## config.mk

```make
export PLATFORM = ihp-sg13g2
export DESIGN_NAME = gtxe2_comm_refclk_sel_ctrl
export DESIGN_NICKNAME = d
export VERILOG_FILES = /design/src/rtl/gtxe2_comm_refclk_sel_ctrl_pkg.sv /design/src/rtl/gtxe2_comm_refclk_mux_n.sv /design/src/rtl/gtxe2_comm_refclk_sel_ctrl.sv
export SDC_FILE = /design/constraint.sdc
export NUM_CORES = 1
export LEC_CHECK = 0
export ABC_AREA = 1
export BUFFER_PORTS_ARGS = -buffer_cell sg13g2_buf_1
export CORE_MARGIN = 18
export CORE_UTILIZATION = 40
export DETAILED_ROUTE_END_ITERATION = 8
export MAX_ROUTING_LAYER = Metal4
export PLACE_DENSITY_LB_ADDON = 0.2
export SLEW_MARGIN = 20
export SYNTH_ARGS = -nofsm -noshare
export SYNTH_HDL_FRONTEND = slang
export SYNTH_SLANG_ARGS = --single-unit
```

## constraint.sdc

```tcl
create_clock -name DRPCLK -period 2.6 [get_ports DRPCLK]
set_clock_uncertainty 0.15 [all_clocks]
set_input_delay 0.26 -clock DRPCLK [delete_from_list [all_inputs] [get_ports DRPCLK]]
set_output_delay 0.26 -clock DRPCLK [all_outputs]
set_load 0.01 [all_outputs]
```

## src/rtl/gtxe2_comm_refclk_sel_ctrl_pkg.sv

```systemverilog
`default_nettype none
// ============================================================================
// gtxe2_comm_refclk_sel_ctrl_pkg : shared FSM states and select-code constants
// Rev 1.0 - initial release
// ============================================================================
package gtxe2_comm_refclk_sel_ctrl_pkg;

  typedef enum logic [2:0] {
    ST_IDLE   = 3'd0,
    ST_GATE   = 3'd1,
    ST_SWITCH = 3'd2,
    ST_SETTLE = 3'd3,
    ST_PULSE  = 3'd4
  } state_t;

  // Select code 0 never maps to an input; the mux drives a constant 0 for it.
  localparam int c_SEL_RESERVED = 0;

  function automatic int max3(input int a, input int b, input int c);
    int m;
    m = (a > b) ? a : b;
    return (m > c) ? m : c;
  endfunction

endpackage
`default_nettype wire

```

## src/rtl/gtxe2_comm_refclk_mux_n.sv

```systemverilog
`default_nettype none
// ============================================================================
// gtxe2_comm_refclk_mux_n : combinational N-way refclk mux, code k -> input k-1
// Rev 1.0 - initial release
// ============================================================================
module gtxe2_comm_refclk_mux_n
  import gtxe2_comm_refclk_sel_ctrl_pkg::*;
#(
  parameter int NUM_CLKS  = 7,
  parameter int SEL_WIDTH = 3
) (
  input  logic [NUM_CLKS-1:0]  i_clk,
  input  logic [SEL_WIDTH-1:0] i_sel,
  output logic                 o_clk
);

  logic [NUM_CLKS-1:0] w_hit;

  for (genvar k = 0; k < NUM_CLKS; k++) begin : g_dec
    assign w_hit[k] = (i_sel == SEL_WIDTH'(k + 1));
  end

  assign o_clk = (i_sel == SEL_WIDTH'(c_SEL_RESERVED)) ? 1'b0 : |(w_hit & i_clk);

endmodule
`default_nettype wire

```

## src/rtl/gtxe2_comm_refclk_sel_ctrl.sv

```systemverilog
`default_nettype none
// ============================================================================
// gtxe2_comm_refclk_sel_ctrl : sequenced refclk select (gate, switch, settle, PLL reset)
// Rev 1.0 - initial release
// ============================================================================
module gtxe2_comm_refclk_sel_ctrl
  import gtxe2_comm_refclk_sel_ctrl_pkg::*;
#(
  parameter int NUM_CLKS      = 7,
  parameter int SEL_WIDTH     = 3,
  parameter int GATE_CYCLES   = 4,
  parameter int SETTLE_CYCLES = 8,
  parameter int RST_CYCLES    = 2,
  parameter int INIT_SEL      = 1
) (
  input  logic                 DRPCLK,
  input  logic                 RESET,
  input  logic [NUM_CLKS-1:0]  REFCLK_IN,
  input  logic [SEL_WIDTH-1:0] SEL_REQ,
  input  logic                 SEL_REQ_VALID,
  output logic                 SEL_REQ_READY,
  output logic [SEL_WIDTH-1:0] SEL_CUR,
  output logic                 SEL_ERR,
  output logic                 SWITCH_DONE,
  output logic                 PLL_RESET_REQ,
  output logic                 MUX_CLK_OUT
);

  localparam int CNT_W = $clog2(max3(GATE_CYCLES, SETTLE_CYCLES, RST_CYCLES) + 1);

  state_t               r_state, w_state_nxt;
  logic [CNT_W-1:0]     r_cnt, w_cnt_nxt;
  logic [SEL_WIDTH-1:0] r_sel_cur, w_sel_cur_nxt;
  logic [SEL_WIDTH-1:0] r_sel_cap, w_sel_cap_nxt;
  logic                 r_sel_err, w_sel_err_nxt;
  logic                 r_switch_done, w_switch_done_nxt;
  logic                 r_gate_en, w_gate_en_nxt;
  logic                 r_pll_req, w_pll_req_nxt;
  logic                 w_sel_clk;

  always_ff @(posedge DRPCLK) begin
    if (RESET) begin
      r_state       <= ST_IDLE;
      r_cnt         <= '0;
      r_sel_cur     <= SEL_WIDTH'(INIT_SEL);
      r_sel_cap     <= SEL_WIDTH'(INIT_SEL);
      r_sel_err     <= 1'b0;
      r_switch_done <= 1'b0;
      r_gate_en     <= 1'b1;
      r_pll_req     <= 1'b0;
    end else begin
      r_state       <= w_state_nxt;
      r_cnt         <= w_cnt_nxt;
      r_sel_cur     <= w_sel_cur_nxt;
      r_sel_cap     <= w_sel_cap_nxt;
      r_sel_err     <= w_sel_err_nxt;
      r_switch_done <= w_switch_done_nxt;
      r_gate_en     <= w_gate_en_nxt;
      r_pll_req     <= w_pll_req_nxt;
    end
  end

  always_comb begin
    w_state_nxt       = r_state;
    w_cnt_nxt         = r_cnt;
    w_sel_cur_nxt     = r_sel_cur;
    w_sel_cap_nxt     = r_sel_cap;
    w_sel_err_nxt     = 1'b0;
    w_switch_done_nxt = 1'b0;
    case (r_state)
      ST_IDLE: begin
        if (SEL_REQ_VALID) begin
          if (SEL_REQ > SEL_WIDTH'(NUM_CLKS)) begin
            w_sel_err_nxt = 1'b1;
          end else if (SEL_REQ == r_sel_cur) begin
            w_switch_done_nxt = 1'b1;
          end else begin
            w_sel_cap_nxt = SEL_REQ;
            w_cnt_nxt     = CNT_W'(GATE_CYCLES);
            w_state_nxt   = ST_GATE;
          end
        end
      end
      ST_GATE: begin
        if (r_cnt <= CNT_W'(1)) begin
          w_state_nxt = ST_SWITCH;
        end else begin
          w_cnt_nxt = r_cnt - CNT_W'(1);
        end
      end
      ST_SWITCH: begin
        w_sel_cur_nxt = r_sel_cap;
        w_cnt_nxt     = CNT_W'(SETTLE_CYCLES);
        w_state_nxt   = ST_SETTLE;
      end
      ST_SETTLE: begin
        if (r_cnt <= CNT_W'(1)) begin
          if (RST_CYCLES > 0) begin
            w_cnt_nxt   = CNT_W'(RST_CYCLES);
            w_state_nxt = ST_PULSE;
          end else begin
            w_switch_done_nxt = 1'b1;
            w_state_nxt       = ST_IDLE;
          end
        end else begin
          w_cnt_nxt = r_cnt - CNT_W'(1);
        end
      end
      ST_PULSE: begin
        if (r_cnt <= CNT_W'(1)) begin
          w_switch_done_nxt = 1'b1;
          w_state_nxt       = ST_IDLE;
        end else begin
          w_cnt_nxt = r_cnt - CNT_W'(1);
        end
      end
      default: begin
        w_cnt_nxt   = '0;
        w_state_nxt = ST_IDLE;
      end
    endcase
    // Gate and reset-request are registered from the next state so both stay glitch-free.
    w_gate_en_nxt = !(w_state_nxt inside {ST_GATE, ST_SWITCH, ST_SETTLE});
    w_pll_req_nxt = (w_state_nxt == ST_PULSE);
  end

  gtxe2_comm_refclk_mux_n #(
    .NUM_CLKS  (NUM_CLKS),
    .SEL_WIDTH (SEL_WIDTH)
  ) u_mux (
    .i_clk (REFCLK_IN),
    .i_sel (r_sel_cur),
    .o_clk (w_sel_clk)
  );

  assign SEL_REQ_READY = (r_state == ST_IDLE);
  assign SEL_CUR       = r_sel_cur;
  assign SEL_ERR       = r_sel_err;
  assign SWITCH_DONE   = r_switch_done;
  assign PLL_RESET_REQ = r_pll_req;
  assign MUX_CLK_OUT   = r_gate_en & w_sel_clk;

endmodule
`default_nettype wire

```

## ihp-sg13g2_excerpts/config.mk

```make
# Excerpt of ihp-sg13g2/config.mk
# A value set with ?= is a default, which the design's own settings replace.
export DONT_USE_CELLS += \
sg13g2_lgcp_1 \
sg13g2_sighold \
sg13g2_slgcp_1 \
sg13g2_dfrbp_2
export IO_PLACER_V ?= Metal2
export IO_PLACER_H ?= Metal3
export CORE_MARGIN ?= 17.5
export PLACE_DENSITY ?= 0.65
export MIN_ROUTING_LAYER    ?= Metal2
export MAX_ROUTING_LAYER    ?= Metal5
```

## ihp-sg13g2_excerpts/tech.lef

```lef
# Excerpt of ihp-sg13g2/lef/sg13g2_tech.lef
LAYER Metal1
  TYPE ROUTING ;
  DIRECTION HORIZONTAL ;
  PITCH 0.42 ;
  WIDTH 0.16 ;
END Metal1
LAYER Metal2
  TYPE ROUTING ;
  DIRECTION VERTICAL ;
  PITCH 0.48 ;
  WIDTH 0.20 ;
END Metal2
LAYER Metal3
  TYPE ROUTING ;
  DIRECTION HORIZONTAL ;
  PITCH 0.42 ;
  WIDTH 0.20 ;
END Metal3
LAYER Metal4
  TYPE ROUTING ;
  DIRECTION VERTICAL ;
  PITCH 0.48 ;
  WIDTH 0.20 ;
END Metal4
LAYER Metal5
  TYPE ROUTING ;
  DIRECTION HORIZONTAL ;
  PITCH 0.42 ;
  WIDTH 0.20 ;
END Metal5
# Excerpt of ihp-sg13g2/lef/sg13g2_stdcell.lef
SITE CoreSite
  CLASS CORE ;
  SIZE 0.48 BY 3.78 ;
END CoreSite
```

## ihp-sg13g2_excerpts/setRC.tcl

```tcl
# Excerpt of ihp-sg13g2/setRC.tcl
# kohm/um and pF/um, for estimates until the routed wires are extracted.
set_layer_rc -layer Metal2 -resistance 2.53519E-03 -capacitance 1.69121E-04
set_layer_rc -layer Metal3 -resistance 1.54329E-03 -capacitance 1.82832E-04
set_layer_rc -layer Metal4 -resistance 6.31424E-04 -capacitance 1.66454E-04
set_layer_rc -layer Metal5 -resistance 6.84051E-04 -capacitance 8.57431E-05
set_wire_rc -signal -resistance 2.07259E-03 -capacitance 1.73072E-04
set_wire_rc -clock -resistance 2.48603E-03 -capacitance 1.44812E-04
```

## ihp-sg13g2_excerpts/cells.lib

```liberty
/* Excerpt of the cell library that the flow read, with its values unchanged. It holds, for a
   selection of cell families, the type with the most instances after synthesis of the first run.
   Some cells of the worst setup path after layout of the first run are included. Some of that
   path's arcs have their delay table, with only the index points near the path's slews and loads.
   Of an arc's conditions, only those that set its delay on the path are kept. Other cells,
   attributes and tables are omitted. */
/* ihp-sg13g2/lib/sg13g2_stdcell_typ_1p20V_25C.lib */
library (sg13g2_stdcell_typ_1p20V_25C) {
  delay_model : table_lookup;
  capacitive_load_unit (1,pf);
  leakage_power_unit : "1pW";
  time_unit : "1ns";
  voltage_unit : "1V";
  nom_temperature : 25;
  nom_voltage : 1.2;
  operating_conditions (sg13g2_stdcell_typ_1p20V_25C) {
    process : 1;
    temperature : 25;
    voltage : 1.2;
  }
  lu_table_template (TIMING_DELAY_7x7ds1) {
    variable_1 : input_net_transition;
    variable_2 : total_output_net_capacitance;
  }
  cell (sg13g2_a21oi_1) {
    area : 9.072;
    pin (Y) {
      direction : "output";
      function : "!((A1*A2)+B1)";
      timing () {
        related_pin : "B1";
        timing_sense : negative_unate;
        timing_type : combinational;
        when : "(A1 * !A2)";
        cell_rise (TIMING_DELAY_7x7ds1) {
          index_1 ("0.0186, 0.0966");
          index_2 ("0.001, 0.0234");
          values ( \
            "0.0442518, 0.177882", \
            "0.0714742, 0.213119" \
          );
        }
      }
    }
    pin (A1) {
      direction : "input";
      capacitance : 0.00301392;
    }
    pin (A2) {
      direction : "input";
      capacitance : 0.00304949;
    }
    pin (B1) {
      direction : "input";
      capacitance : 0.00287829;
    }
  }
  cell (sg13g2_buf_1) {
    area : 7.2576;
    pin (X) {
      direction : "output";
      function : "A";
      timing () {
        related_pin : "A";
        timing_sense : positive_unate;
        timing_type : combinational;
        cell_rise (TIMING_DELAY_7x7ds1) {
          index_1 ("0.0186, 0.0966, 0.174");
          index_2 ("0.001, 0.0234");
          values ( \
            "0.0497009, 0.115315", \
            "0.0829743, 0.149228", \
            "0.103788, 0.170779" \
          );
        }
      }
    }
    pin (A) {
      direction : "input";
      capacitance : 0.00226339;
    }
  }
  cell (sg13g2_dfrbpq_1) {
    area : 48.9888;
    cell_leakage_power : 510.516;
    pin (Q) {
      direction : "output";
      function : "IQ";
      timing () {
        related_pin : "CLK";
        timing_sense : non_unate;
        timing_type : rising_edge;
        cell_rise (TIMING_DELAY_7x7ds1) {
          index_1 ("0.0186, 0.0966, 0.174");
          index_2 ("0.0234, 0.039");
          values ( \
            "0.221556, 0.264872", \
            "0.259702, 0.303134", \
            "0.28525, 0.328671" \
          );
        }
      }
    }
    pin (CLK) {
      direction : "input";
      capacitance : 0.00276968;
    }
    pin (D) {
      direction : "input";
      capacitance : 0.00141962;
    }
    pin (RESET_B) {
      direction : "input";
      capacitance : 0.00508666;
    }
    ff (IQ,IQN) {
      clear : "RESET_B'";
      clocked_on : "CLK";
      next_state : "D";
    }
  }
  cell (sg13g2_inv_1) {
    area : 5.4432;
    cell_leakage_power : 63.0032;
    pin (Y) {
      direction : "output";
      function : "!(A)";
      timing () {
        related_pin : "A";
        timing_sense : negative_unate;
        timing_type : combinational;
        cell_fall (TIMING_DELAY_7x7ds1) {
          index_1 ("0.0966, 0.174");
          index_2 ("0.001, 0.0234, 0.039");
          values ( \
            "0.0396842, 0.11785, 0.155482", \
            "0.0504068, 0.151895, 0.196172" \
          );
        }
      }
    }
    pin (A) {
      direction : "input";
      capacitance : 0.00286745;
    }
  }
  cell (sg13g2_nand2_1) {
    area : 7.2576;
    cell_leakage_power : 81.2456;
    pin (Y) {
      direction : "output";
      function : "!(A*B)";
    }
    pin (A) {
      direction : "input";
      capacitance : 0.00288593;
    }
    pin (B) {
      direction : "input";
      capacitance : 0.00297812;
    }
  }
  cell (sg13g2_nand3_1) {
    area : 9.072;
    pin (Y) {
      direction : "output";
      function : "!(A*B*C)";
      timing () {
        related_pin : "A";
        timing_sense : negative_unate;
        timing_type : combinational;
        cell_fall (TIMING_DELAY_7x7ds1) {
          index_1 ("0.0186, 0.0966");
          index_2 ("0.001, 0.0234");
          values ( \
            "0.0439296, 0.180243", \
            "0.0694206, 0.217081" \
          );
        }
      }
    }
    pin (A) {
      direction : "input";
      capacitance : 0.00287977;
    }
    pin (B) {
      direction : "input";
      capacitance : 0.00300949;
    }
    pin (C) {
      direction : "input";
      capacitance : 0.00297917;
    }
  }
  cell (sg13g2_o21ai_1) {
    area : 9.072;
    pin (Y) {
      direction : "output";
      function : "!((A1+A2)*B1)";
      timing () {
        related_pin : "A2";
        timing_sense : negative_unate;
        timing_type : combinational;
        cell_fall (TIMING_DELAY_7x7ds1) {
          index_1 ("0.0186, 0.0966");
          index_2 ("0.001, 0.0234");
          values ( \
            "0.0393224, 0.133673", \
            "0.0625656, 0.168741" \
          );
        }
      }
      timing () {
        related_pin : "B1";
        timing_sense : negative_unate;
        timing_type : combinational;
        when : "(!A1 * A2)";
        cell_rise (TIMING_DELAY_7x7ds1) {
          index_1 ("0.0186, 0.0966, 0.174");
          index_2 ("0.001, 0.0234");
          values ( \
            "0.0262113, 0.103863", \
            "0.049992, 0.147256", \
            "0.0625123, 0.18345" \
          );
        }
      }
    }
    pin (A1) {
      direction : "input";
      capacitance : 0.00337155;
    }
    pin (A2) {
      direction : "input";
      capacitance : 0.0033406;
    }
    pin (B1) {
      direction : "input";
      capacitance : 0.00320963;
    }
  }
}
```

* Word level (Yosys, flattened, before mapping)
Cells that the tools add are included.
** Storage, ports and cells
- Bits in registers :: 16
- Input port bits :: 13
- Word-level logic and storage cells :: 55
** Operators by class
- $add $sub $neg :: 1
- Magnitude comparators :: 1
- Equality and inequality tests :: 19
- Multiplexer cells :: 16
- Bitwise logic cells :: 3
- Reductions and logical operators :: 8
** Operator list (number)
- 3-bit by 2-bit equality test with 1-bit output (second input constant) :: 6
- 3-bit equality test (second input constant) :: 6
- 4-bit two-way mux :: 4
- 4-bit one-hot mux with 4 select lines :: 1
- 3-bit two-way mux :: 5
- 3-bit one-hot mux with 5 select lines :: 1
- 3-bit by 1-bit equality test with 1-bit output (second input constant) :: 3
- 7-bit bitwise AND :: 1
- 7-bit OR reduction :: 1
- 3-bit logical NOT :: 2
- 2-bit != test (second input constant) :: 3
- 3-bit AND reduction :: 2
- 4-bit by 1-bit <= comparator with 1-bit output (second input constant) :: 1
- 1-bit two-way mux :: 4
- 4-bit by 1-bit subtractor with 4-bit output (second input constant) :: 1
- 3-bit equality test :: 1
- 3-bit nonzero test :: 1
- 1-bit one-hot mux with 2 select lines :: 1
- 2-bit OR reduction :: 1
- 1-bit bitwise AND :: 1
- 1-bit logical NOT :: 1
- 1-bit inverter :: 1

* Longest topological paths before layout
Gate-level depths: netlist of the first run.
- Depth in word-level cells :: 7
- Depth in mapped cells :: 9
- Depth with buffers taken out :: 9

* By module
From an unflattened synthesis of the first run, not the netlist that was laid out.
** Unflattened totals
- Cell total of the unflattened synthesis :: 134
- Area, all modules :: 1740.0 um^2
** Modules (own cells, without submodules)
- gtxe2_comm_refclk_sel_ctrl :: times used 1, cells each 113, area each 1569.5 um^2
- gtxe2_comm_refclk_mux_n :: times used 1, cells each 21, area each 170.6 um^2

* Worst setup path before layout of the first run
OpenSTA, ideal clock, no wires.
- Path type :: register to output
- From :: register r_sel_cur[0] (netlist: SEL_CUR[0])
- To :: output port MUX_CLK_OUT
- Arrival :: 0.640 ns
- Slack :: 1.550 ns
- Stages on the path, launching flop included :: 7
- Path buffers :: 0
- Cells stage by stage :: dfrbpq_1 -> inv_1 -> nand2b_1 -> nand3_1 -> o21ai_1 -> o21ai_1 -> a21oi_1
** On the way
- Cells in the longest elaborated chain, start to end :: 5
- Elaborated cells between the ends (all ways) :: 12
- Classes of those cells :: eq/ne: 7; mux: 1; bitwise: 2; reduce/logical: 2
** Ends and longest elaborated chain
- from (decl) :: line gtxe2_comm_refclk_sel_ctrl.sv:33 : logic [SEL_WIDTH-1:0] r_sel_cur, w_sel_cur_nxt;
- from (signal assigned) :: line gtxe2_comm_refclk_sel_ctrl.sv:45 : r_sel_cur <= SEL_WIDTH'(INIT_SEL);
- from (signal assigned) :: line gtxe2_comm_refclk_sel_ctrl.sv:54 : r_sel_cur <= w_sel_cur_nxt;
- 3-bit by 1-bit equality test with 1-bit output, or another cell as far along :: line gtxe2_comm_refclk_mux_n.sv:20 : assign w_hit[k] = (i_sel == SEL_WIDTH'(k + 1));
- 7-bit bitwise AND :: line gtxe2_comm_refclk_mux_n.sv:23 : assign o_clk = (i_sel == SEL_WIDTH'(c_SEL_RESERVED)) ? 1'b0 : |(w_hit & i_clk);
- 7-bit OR reduction :: line gtxe2_comm_refclk_mux_n.sv:23
- 1-bit two-way mux * :: line gtxe2_comm_refclk_mux_n.sv:23
- 1-bit bitwise AND * :: line gtxe2_comm_refclk_sel_ctrl.sv:141 : assign MUX_CLK_OUT = r_gate_en & w_sel_clk;
- to (decl) :: line gtxe2_comm_refclk_sel_ctrl.sv:26 : output logic MUX_CLK_OUT
Mark *: on every way between the ends. The rest lies on a longest branch, timed or not.

* Final worst setup path of the first run
Same ends and word-level chain as after synthesis.

* Cells and area after synthesis of the first run, for the excerpt's cell types
** Instances and area
- nand2_1 :: number 23, area of all instances 166.9 um^2
- dfrbpq_1 :: number 15, area of all instances 734.8 um^2
- inv_1 :: number 14, area of all instances 76.2 um^2
- a21oi_1 :: number 13, area of all instances 117.9 um^2
- nand3_1 :: number 9, area of all instances 81.6 um^2
- o21ai_1 :: number 9, area of all instances 81.6 um^2
- buf_1 :: number 2, area of all instances 14.5 um^2
- types not in the excerpt (16) :: number 38, area of all instances 402.8 um^2
- total :: number 123, area of all instances 1676.5 um^2

* Worst setup path after layout of the first run, arc by arc
With extracted wires. A load is pins plus wire; the timer also models wire resistance, so a delay can differ from the table's value at that load.
** Start of the path
- Path type :: register to output
- Clock arrival at the launching flip-flop :: 0.1855 ns
** Arcs
- dfrbpq_1 :: timing arc CLK -> Q, edge in and out rise -> rise, wire delay to the input 0.0000 ns, slew at the input 0.0549 ns, fanout 7, output load 0.0332 pF, arc delay 0.2662 ns, arrival at the output 0.4517 ns
- inv_1 :: timing arc A -> Y, edge in and out rise -> fall, wire delay to the input 0.0006 ns, slew at the input 0.1399 ns, fanout 3, output load 0.0127 pF, arc delay 0.0932 ns, arrival at the output 0.5454 ns
- nand2b_1 :: timing arc B -> Y, edge in and out fall -> rise, wire delay to the input 0.0001 ns, slew at the input 0.0686 ns, fanout 1, output load 0.0057 pF, arc delay 0.0588 ns, arrival at the output 0.6043 ns
- nand3_1 :: timing arc A -> Y, edge in and out rise -> fall, wire delay to the input 0.0001 ns, slew at the input 0.0458 ns, fanout 1, output load 0.0057 pF, arc delay 0.0823 ns, arrival at the output 0.6866 ns
- o21ai_1 :: timing arc B1 -> Y, edge in and out fall -> rise, wire delay to the input 0.0001 ns, slew at the input 0.0743 ns, fanout 1, output load 0.0045 pF, arc delay 0.0574 ns, arrival at the output 0.7441 ns
- o21ai_1 :: timing arc A2 -> Y, edge in and out rise -> fall, wire delay to the input 0.0000 ns, slew at the input 0.0820 ns, fanout 1, output load 0.0034 pF, arc delay 0.0692 ns, arrival at the output 0.8133 ns
- a21oi_1 :: timing arc B1 -> Y, edge in and out fall -> rise, wire delay to the input 0.0000 ns, slew at the input 0.0435 ns, fanout 1, output load 0.0046 pF, arc delay 0.0747 ns, arrival at the output 0.8880 ns
- buf_1 :: timing arc A -> X, edge in and out rise -> rise, wire delay to the input 0.0000 ns, slew at the input 0.0667 ns, fanout 1, output load 0.0130 pF, arc delay 0.1054 ns, arrival at the output 0.9934 ns
** End of the path
- Arrival :: 0.9936 ns
- Data required time :: 2.1900 ns
- Slack :: 1.1964 ns

==> qor.yml, run 1 <==
timing:
  worst_slew_pin_slew_ps: 340
  fanout_violations: 0
  fin_setup_tns_ps: 0
  finalCriticalPeriod_ps: 1400
  rsz0062_at_grt: "false"
  hold_violations: 0
  setup_violations: 0
  fin_crit_sh_pct: 54.0
  drv_slew: 0
  clock.fmax_ghz: 0.712
  setup_slack_ps: 1200
  relSlewSlack_pct: 86.5
critical_path:
  ff2ff_path_depth: 6
  cp-end-kind: "primary output"
  setup.worst_path.start: "SEL_CUR[0]$_SDFFE_PP1P_"
  arrival_ps: 990
  critPathMaxFanout: 7
  cp-start-kind: "flop"
  r2r_start: "r_state[2]$_SDFF_PP0_"
  worstSetupPathType: "reg2out"
  cp_data_required_time_ps: 2190
  ff2ff_setup_slack_ps: 1430
clock_tree:
  clockBufferDepth: 2
  cts_buffers: 5
  cts_tree: "done"
  clk_pin_slew_ps: 50
  root_buffer: "buf_2"
  clock_latency_ps: 190
  cts_sinks: 15
  postCtsSetupBuffers: 0
  cts_resized: 0
  htree_levels: 2
  ctsHoldBuffers: 0
logic_synthesis:
  ys_seq_area_share_pct: 43.8
  synth.avg_cell_area_um2: 13.6
  synth_ff_type: "dfrbpq_1"
  synthTopCellsByArea: "dfrbpq_1 (44%), nand2_1 (10%), a21oi_1 (7.0%)"
  synth_top_area_share_pct: 43.8
  yosysWarningCount: 1
  synth_top_area_cell: "dfrbpq_1"
  synth-seq-cells: 15
  synth_area_um2: 1680
  ys_types: 23
  synthCells: 123
floorplanning:
  start_util_pct: 43.1
  io_pins: 21
  dieArea_um2: 10100
  die_h_um: 101
  row_count: 16
  core_area_um2: 3890
  taps: 0
  die_w_um: 101
placement:
  port_buffers: 19
  dp_slack_ps: 1380
  dpl_cell_area_um2: 1900
  place.gp.congestion: 0.552
  dp_hpwl_um: 2470
finish:
  regArea_um2: 735
  diodes: 0
  fillers: 245
  final_nets: 174
  drive_above_1_share_pct: 13.8
  multi_input_area_um2: 797
  most-common-layout-cells: "nand2_1 (23), buf_1 (19), dfrbpq_1 (15), tiehi (15), inv_1 (15)"
  fin_area_um2: 1950
  syn_to_final_growth_pct: 16.4
  post-route-util_pct: 50.2
  mostFrequentLayoutCell: "nand2_1"
power:
  p_comb_share_pct: 39.3
  powerDensity_nw_per_um2: 458
  p_sw_mw: 0.312
  leakage_nw: 126
  seqPwrFrac_pct: 50.2
  intPower_mw: 0.581
  total_power_mw: 0.893
  ir_drop_mv: 3.84
  switching_share_pct: 34.9
  clockPowerShare_pct: 10.6
global_route:
  antenna_found_initial: 0
  grt_max_degree: 9
  overflow: 0
  grt_pass1_wl_um: 4860
  grt_util_all_layers_pct: 6.43
  grt_pass1_vias: 814
route:
  wirelength_um: 3020
  wire_per_inst_um: 18.9
  dr.pass1.iters: 4
  drt_iter0_drc: 57
  drc: 0
  ant_nets: 0
  viasPerCell: 5.23
  vias: 837
min_path:
  hp-class: "reg2reg"
  holdPathStages: 2
  hp-start: "r_sel_cap[1]$_SDFFE_PP0P_"
outcome:
  status: "finished clean"
job:
  drv_cap: 0
layout make-up:
type	count	area share, %
multi-input combinational	85	40.8
sequential	15	37.6
timing repair buffer	19	7.06
inverter	19	5.95
tie	16	5.95
clock buffer	5	2.32
clock inverter	1	0.279
worst max-delay path, stage by stage (launching register included):
cell and delay (ps):
dfrbpq_1 270, inv_1 90, nand2b_1 60, nand3_1 80, o21ai_1 60, o21ai_1 70, a21oi_1 70, buf_1 110
registers in the layout, indices dropped and copies added (netlist names):
name,count
SEL_CUR,3
SWITCH_DONE,1
r_cnt,4
r_gate_en,1
r_sel_cap,3
r_state,3
power by group through the flow:
stage               clock (mW)  sequential [mW]  combinational, mW
floorplan                    0            0.450              0.269
global placement             0            0.453              0.346
detailed placement           0            0.455              0.350
CTS                     0.0994            0.450              0.352
global route             0.110            0.455              0.403
finish                  0.0944            0.448              0.351
Yosys cell counts (2+ instances only):
library cell	count
nand2_2	7
xnor2_1	4
nand2b_1	3
a21oi_1	13
o21ai_1	9
buf_1	2
inv_1	14
dfrbpq_1	15
nor3_2	2
nor2_1	6
nand3_1	9
inv_2	4
nand2_1	23
nor2_2	3
cells by family after synthesis:
group / after synthesis / synth area share, %
buffers and inverters: 21 / 7.79
xor gates and xnor gates: 5 / 4.33
and+or+nand+nor: 55 / 28.8
muxes: 1 / 1.08
AOI/OAI and AO/OA: 24 / 13.3
other: 2 / 0.866
DFF: 15 / 43.8
worst paths after layout:
check / end
worst max-delay path: MUX_CLK_OUT
worst min-delay path: r_sel_cap[1]$_SDFFE_PP0P_
worst max register to register: r_gate_en$_SDFF_PP1_
worst min register to register: r_sel_cap[1]$_SDFFE_PP0P_
through the flow:
stage | hold slack (ps) | instances
finish | 144 | 160
global route | 140 | 160
CTS | 138 | 160
detailed placement | 135 | 154
global placement | 131 | 154
floorplan | 117 | 137
layer usage:
metal	GRT usage (%)	vias to the layer above	wire length [um]
Metal1	-	460	-
Metal2	12.9	358	1650
Metal3	6.38	19	1290
Metal4	0	0	72
Metal5	-	-	0
Power figures use the tool's default switching activity.
==> run 2, diff against run 1 <==
Clock period 2.6 ns to 1.3 ns, I/O delays scaled along.
==> qor.yml, run 2 (same netlist as run 1, synthesis figures left out) <==
route:
  metal2_length_um: 1590
  vias: 817
  drt_iter0_drc: 61
  wire_per_inst_um: 18.0
  dr.pass1.iters: 4
  viasPerCell: 5.01
  ant_nets: 0
  drc: 0
  wl_metal4_um: 40
  wirelength_um: 2940
  dr_wl_metal3_um: 1300
floorplanning:
  dieArea_um2: 10100
  taps: 0
  die_w_um: 101
  core_area_um2: 3890
  die_h_um: 101
  row_count: 16
  io_pins: 21
  start_util_pct: 43.1
critical_path:
  cp-start-kind: "flop"
  arrival_ps: 910
  worstSetupPathType: "reg2out"
  cp-end-kind: "primary output"
  endpoint: "MUX_CLK_OUT"
  setup.worst_path.start: "SEL_CUR[0]$_SDFFE_PP1P_"
  ff2ff_path_depth: 7
  r2r_start: "SEL_CUR[2]$_SDFFE_PP0P_"
  ff2ff_setup_slack_ps: 180
  critPathMaxFanout: 7
  r2r_end: "r_gate_en$_SDFF_PP1_"
  cp_data_required_time_ps: 1020
finish:
  most-common-layout-cells: "nand2_1 (23), buf_1 (21), tiehi (15), inv_1 (15), dfrbpq_1 (14)"
  syn_to_final_growth_pct: 18.0
  diodes: 0
  largest_reg_flops: 4
  drive_above_1_share_pct: 14.7
  post-route-util_pct: 50.8
  fillers: 249
  mostFrequentLayoutCell: "nand2_1"
  regMostFlops: "r_cnt"
  final_nets: 177
job:
  drv_cap: 0
timing:
  fin_crit_sh_pct: 91.8
  finalCriticalPeriod_ps: 1190
  fanout_violations: 0
  relSlewSlack_pct: 91.1
  setup_violations: 0
  hold_violations: 0
  fin_setup_tns_ps: 0
  setup_slack_ps: 107
  worst_hold_slack_ps: 22.1
  clock.fmax_ghz: 0.838
  worst_slew_pin_slew_ps: 224
  rsz0062_at_grt: "false"
  drv_slew: 0
placement:
  dp_slack_ps: 154
  dp_hpwl_um: 2400
  place.gp.congestion: 0.552
  port_buffers: 19
power:
  ir_drop_mv: 6.45
  leakage_nw: 124
  powerDensity_nw_per_um2: 906
  total_power_mw: 1.79
clock_tree:
  htree_levels: 2
  ctsHoldBuffers: 0
  clockBufferDepth: 2
  cts_sinks: 15
  clock_latency_ps: 180
  root_buffer: "buf_2"
  cts_buffers: 5
  cts_tree: "done"
  clk_pin_slew_ps: 50
global_route:
  overflow: 0
  grt_util_all_layers_pct: 6.25
  grt_pass1_wl_um: 4780
  grt_max_degree: 9
  antenna_found_initial: 0
  grt_pass1_vias: 834
outcome:
  status: "finished clean"
min_path:
  hp-class: "in2reg"
## run 2: cell types whose count changed in the layout (fill, tap and decap cells not counted)
cell | previous run | this run
buf_1 | 19 | 21
buf_2 | 5 | 6
dfrbpq_2 | 0 | 1
dfrbpq_1 | 15 | 14
## run 2: final cells by class
type	count	area [um2]	share of cell area (%)
Clock inverter	1	5.44	0.275
Timing Repair Buffer	22	161	8.17
Clock buffer	5	45.4	2.29
Tie cell	16	116	5.87
Multi-Input combinational cell	85	797	40.3
Sequential cell	15	737	37.2
Inverter	19	116	5.87
## run 2: critical path, stage by stage (launching register included)
cell	delay [ps]
dfrbpq_2	220
buf_1	80
mux2_1	170
a22oi_1	90
a21oi_1	90
buf_2	90
## run 2: how the worst min path moves through the flow
stage | startpoint | end | slack (ps) | cells after the start
floorplan | RESET | SWITCH_DONE$_SDFF_PP0_ | 30 | 1
global placement | r_sel_cap[1]$_SDFFE_PP0P_ | r_sel_cap[1]$_SDFFE_PP0P_ | 130 | 2
detailed placement | r_sel_cap[2]$_SDFFE_PP0P_ | r_sel_cap[2]$_SDFFE_PP0P_ | 140 | 2
CTS | SEL_REQ_VALID | SWITCH_DONE$_SDFF_PP0_ | 20 | 3
global route | SEL_REQ_VALID | SWITCH_DONE$_SDFF_PP0_ | 20 | 3
finish | SEL_REQ_VALID | SWITCH_DONE$_SDFF_PP0_ | 20 | 3
## run 2: where the power goes
part           internal, mW  switching (mW)
Sequential            0.826          0.0711
Clock                0.0783           0.103
Combinational         0.272           0.442
Total                  1.18           0.616
## run 2: metrics by stage
stage | cells | instance area, um2
final | 163 | 1980
after global routing | 163 | 1980
after CTS | 161 | 1960
after detailed placement | 155 | 1910
after global placement | 155 | 1910
after floorplan | 137 | 1780
## run 2: layer usage
layer | up-vias | GRT usage, % | share of wire [%]
Metal1 | 465 | - | -
Metal2 | 339 | 12.0 | 54
Metal3 | 13 | 6.60 | 44
Metal4 | 0 | 0 | 1.4
Metal5 | - | - | 0
## run 2: timing repair
action                     CTS  global route
setup buffers                0             2
setup endpoints to repair    0             1
gates resized for setup      0             2
==> run 3, diff against run 2 <==
Settings changed: GPL_ROUTABILITY_DRIVEN from default to 0, PLACE_DENSITY_LB_ADDON 0.2 to default.
==> qor.yml, run 3 (same netlist as run 1, synthesis figures left out) <==
outcome:
  status: "finished clean"
finish:
  diodes: 0
  fillers: 248
  mostFrequentLayoutCell: "buf_1"
  most-common-layout-cells: "buf_1 (24), nand2_1 (23), tiehi (15), inv_1 (15), dfrbpq_1 (14)"
  syn_to_final_growth_pct: 20.2
  final_nets: 181
  fin_area_um2: 2020
  multi_input_area_um2: 797
  stdcell_count: 167
  regArea_um2: 737
  drive_above_1_share_pct: 14.4
  largest_reg_flops: 4
  regMostFlops: "r_cnt"
  post-route-util_pct: 51.8
global_route:
  busiest_layer: "Metal2"
  antenna_found_initial: 0
  overflow: 0
  grt_util_all_layers_pct: 6.35
  grt_pass1_wl_um: 4780
  grt_max_degree: 9
  gr-usage-metal2_pct: 11.6
  use_metal3_pct: 7.20
  grt_pass1_vias: 861
  use_metal4_pct: 0
route:
  vias: 859
  drc: 0
  drt_iter0_drc: 60
  wirelength_um: 2920
  dr.pass1.iters: 4
  wire_per_inst_um: 17.5
  viasPerCell: 5.14
  ant_nets: 0
critical_path:
  r2r_start: "SEL_CUR[0]$_SDFFE_PP1P_"
  cp-end-kind: "primary output"
  critPathMaxFanout: 5
  crit_chain: "buf_2, mux2_1, a22oi_1, a21oi_1, buf_1"
  cp_data_required_time_ps: 1020
  setup.worst_path.start: "SEL_CUR[0]$_SDFFE_PP1P_"
  arrival_ps: 910
  worstSetupPathType: "reg2out"
  slowest_delay_ps: 210
  cp-start-kind: "flop"
  critPathSlowestCell: "dfrbpq_2"
clock_tree:
  cts_tree: "done"
  cts_sinks: 15
  cts_buffers: 5
  clk_pin_slew_ps: 60
  clock_latency_ps: 190
  root_buffer: "buf_2"
  htree_levels: 2
  clockBufferDepth: 2
timing:
  drv_slew: 0
  setup_violations: 0
  fin_setup_tns_ps: 0
  fanout_violations: 0
  rsz0062_at_grt: "false"
  fin_crit_sh_pct: 91.6
  hold_violations: 0
  setup_slack_ps: 110
  finalCriticalPeriod_ps: 1190
  relSlewSlack_pct: 91.3
  worst_slew_pin_slew_ps: 218
  clock.fmax_ghz: 0.840
floorplanning:
  taps: 0
  io_pins: 21
  dieArea_um2: 10100
  die_w_um: 101
  die_h_um: 101
  start_util_pct: 43.1
  row_count: 16
  core_area_um2: 3890
job:
  drv_cap: 0
placement:
  dp_hpwl_um: 2380
  port_buffers: 19
  dpl_cell_area_um2: 1910
  dp.cells: 155
  dp_slack_ps: 168
power:
  ir_drop_mv: 5.10
  leakage_nw: 120
  powerDensity_nw_per_um2: 897
min_path:
  hp-start: "SEL_REQ[0]"
  hp-class: "in2reg"
## run 3: stage by stage
step	hold slack, ps	power (mW)
floorplan	32.7	1.44
global placement	133	1.59
detailed placement	134	1.60
CTS	7.48	1.79
global route	32.5	1.95
finish	23.1	1.81
## run 3: where the power goes
part,total [mW],switching (mW),internal [mW]
combinational,0.728,0.448,0.280
sequential,0.894,0.0683,0.826
clock,0.187,0.109,0.0783
total,1.81,0.625,1.18
## run 3: path summary, 6_finish.rpt
kind | end | slack (ps) | cells past startpoint
hold / removal | r_sel_cap[0]$_SDFFE_PP1P_ | 20 | 3
hold reg to reg | r_sel_cap[1]$_SDFFE_PP0P_ | 140 | 2
setup reg to reg | r_gate_en$_SDFF_PP1_ | 160 | 8
setup / recovery | MUX_CLK_OUT | 110 | 5
## run 3: repair_timing
| item | in CTS | in global routing |
|---|---|---|
| setup buffers | 0 | 5 |
| resized for setup | 0 | 1 |
| hold buffers | 0 | 1 |
| endpoints found under the hold margin | 0 | 1 |
| endpoints found under the setup margin | 0 | 1 |
## run 3: cell type report
cell class / instances / area share [%]
multi-input cells: 85 / 39.5
inverters: 19 / 5.76
repair buffers: 26 / 9.90
clock buffers: 5 / 2.25
tie cells: 16 / 5.76
flip-flops and latches: 15 / 36.5
clock inverters: 1 / 0.270
## run 3: critical path, delay by kind of cell, from the launching register on
kind | cells | cell delay [ps]
DFF | 1 | 210
buffers and inverters | 2 | 190
muxes | 1 | 160
AOI/OAI and AO/OA | 2 | 150
## run 3: layer usage
metal	wire, um	part of all wire, %	vias to the layer above
Metal5	0	0	-
Metal4	13	0.44	0
Metal3	1360	46	6
Metal2	1550	53	379
Metal1	-	-	474
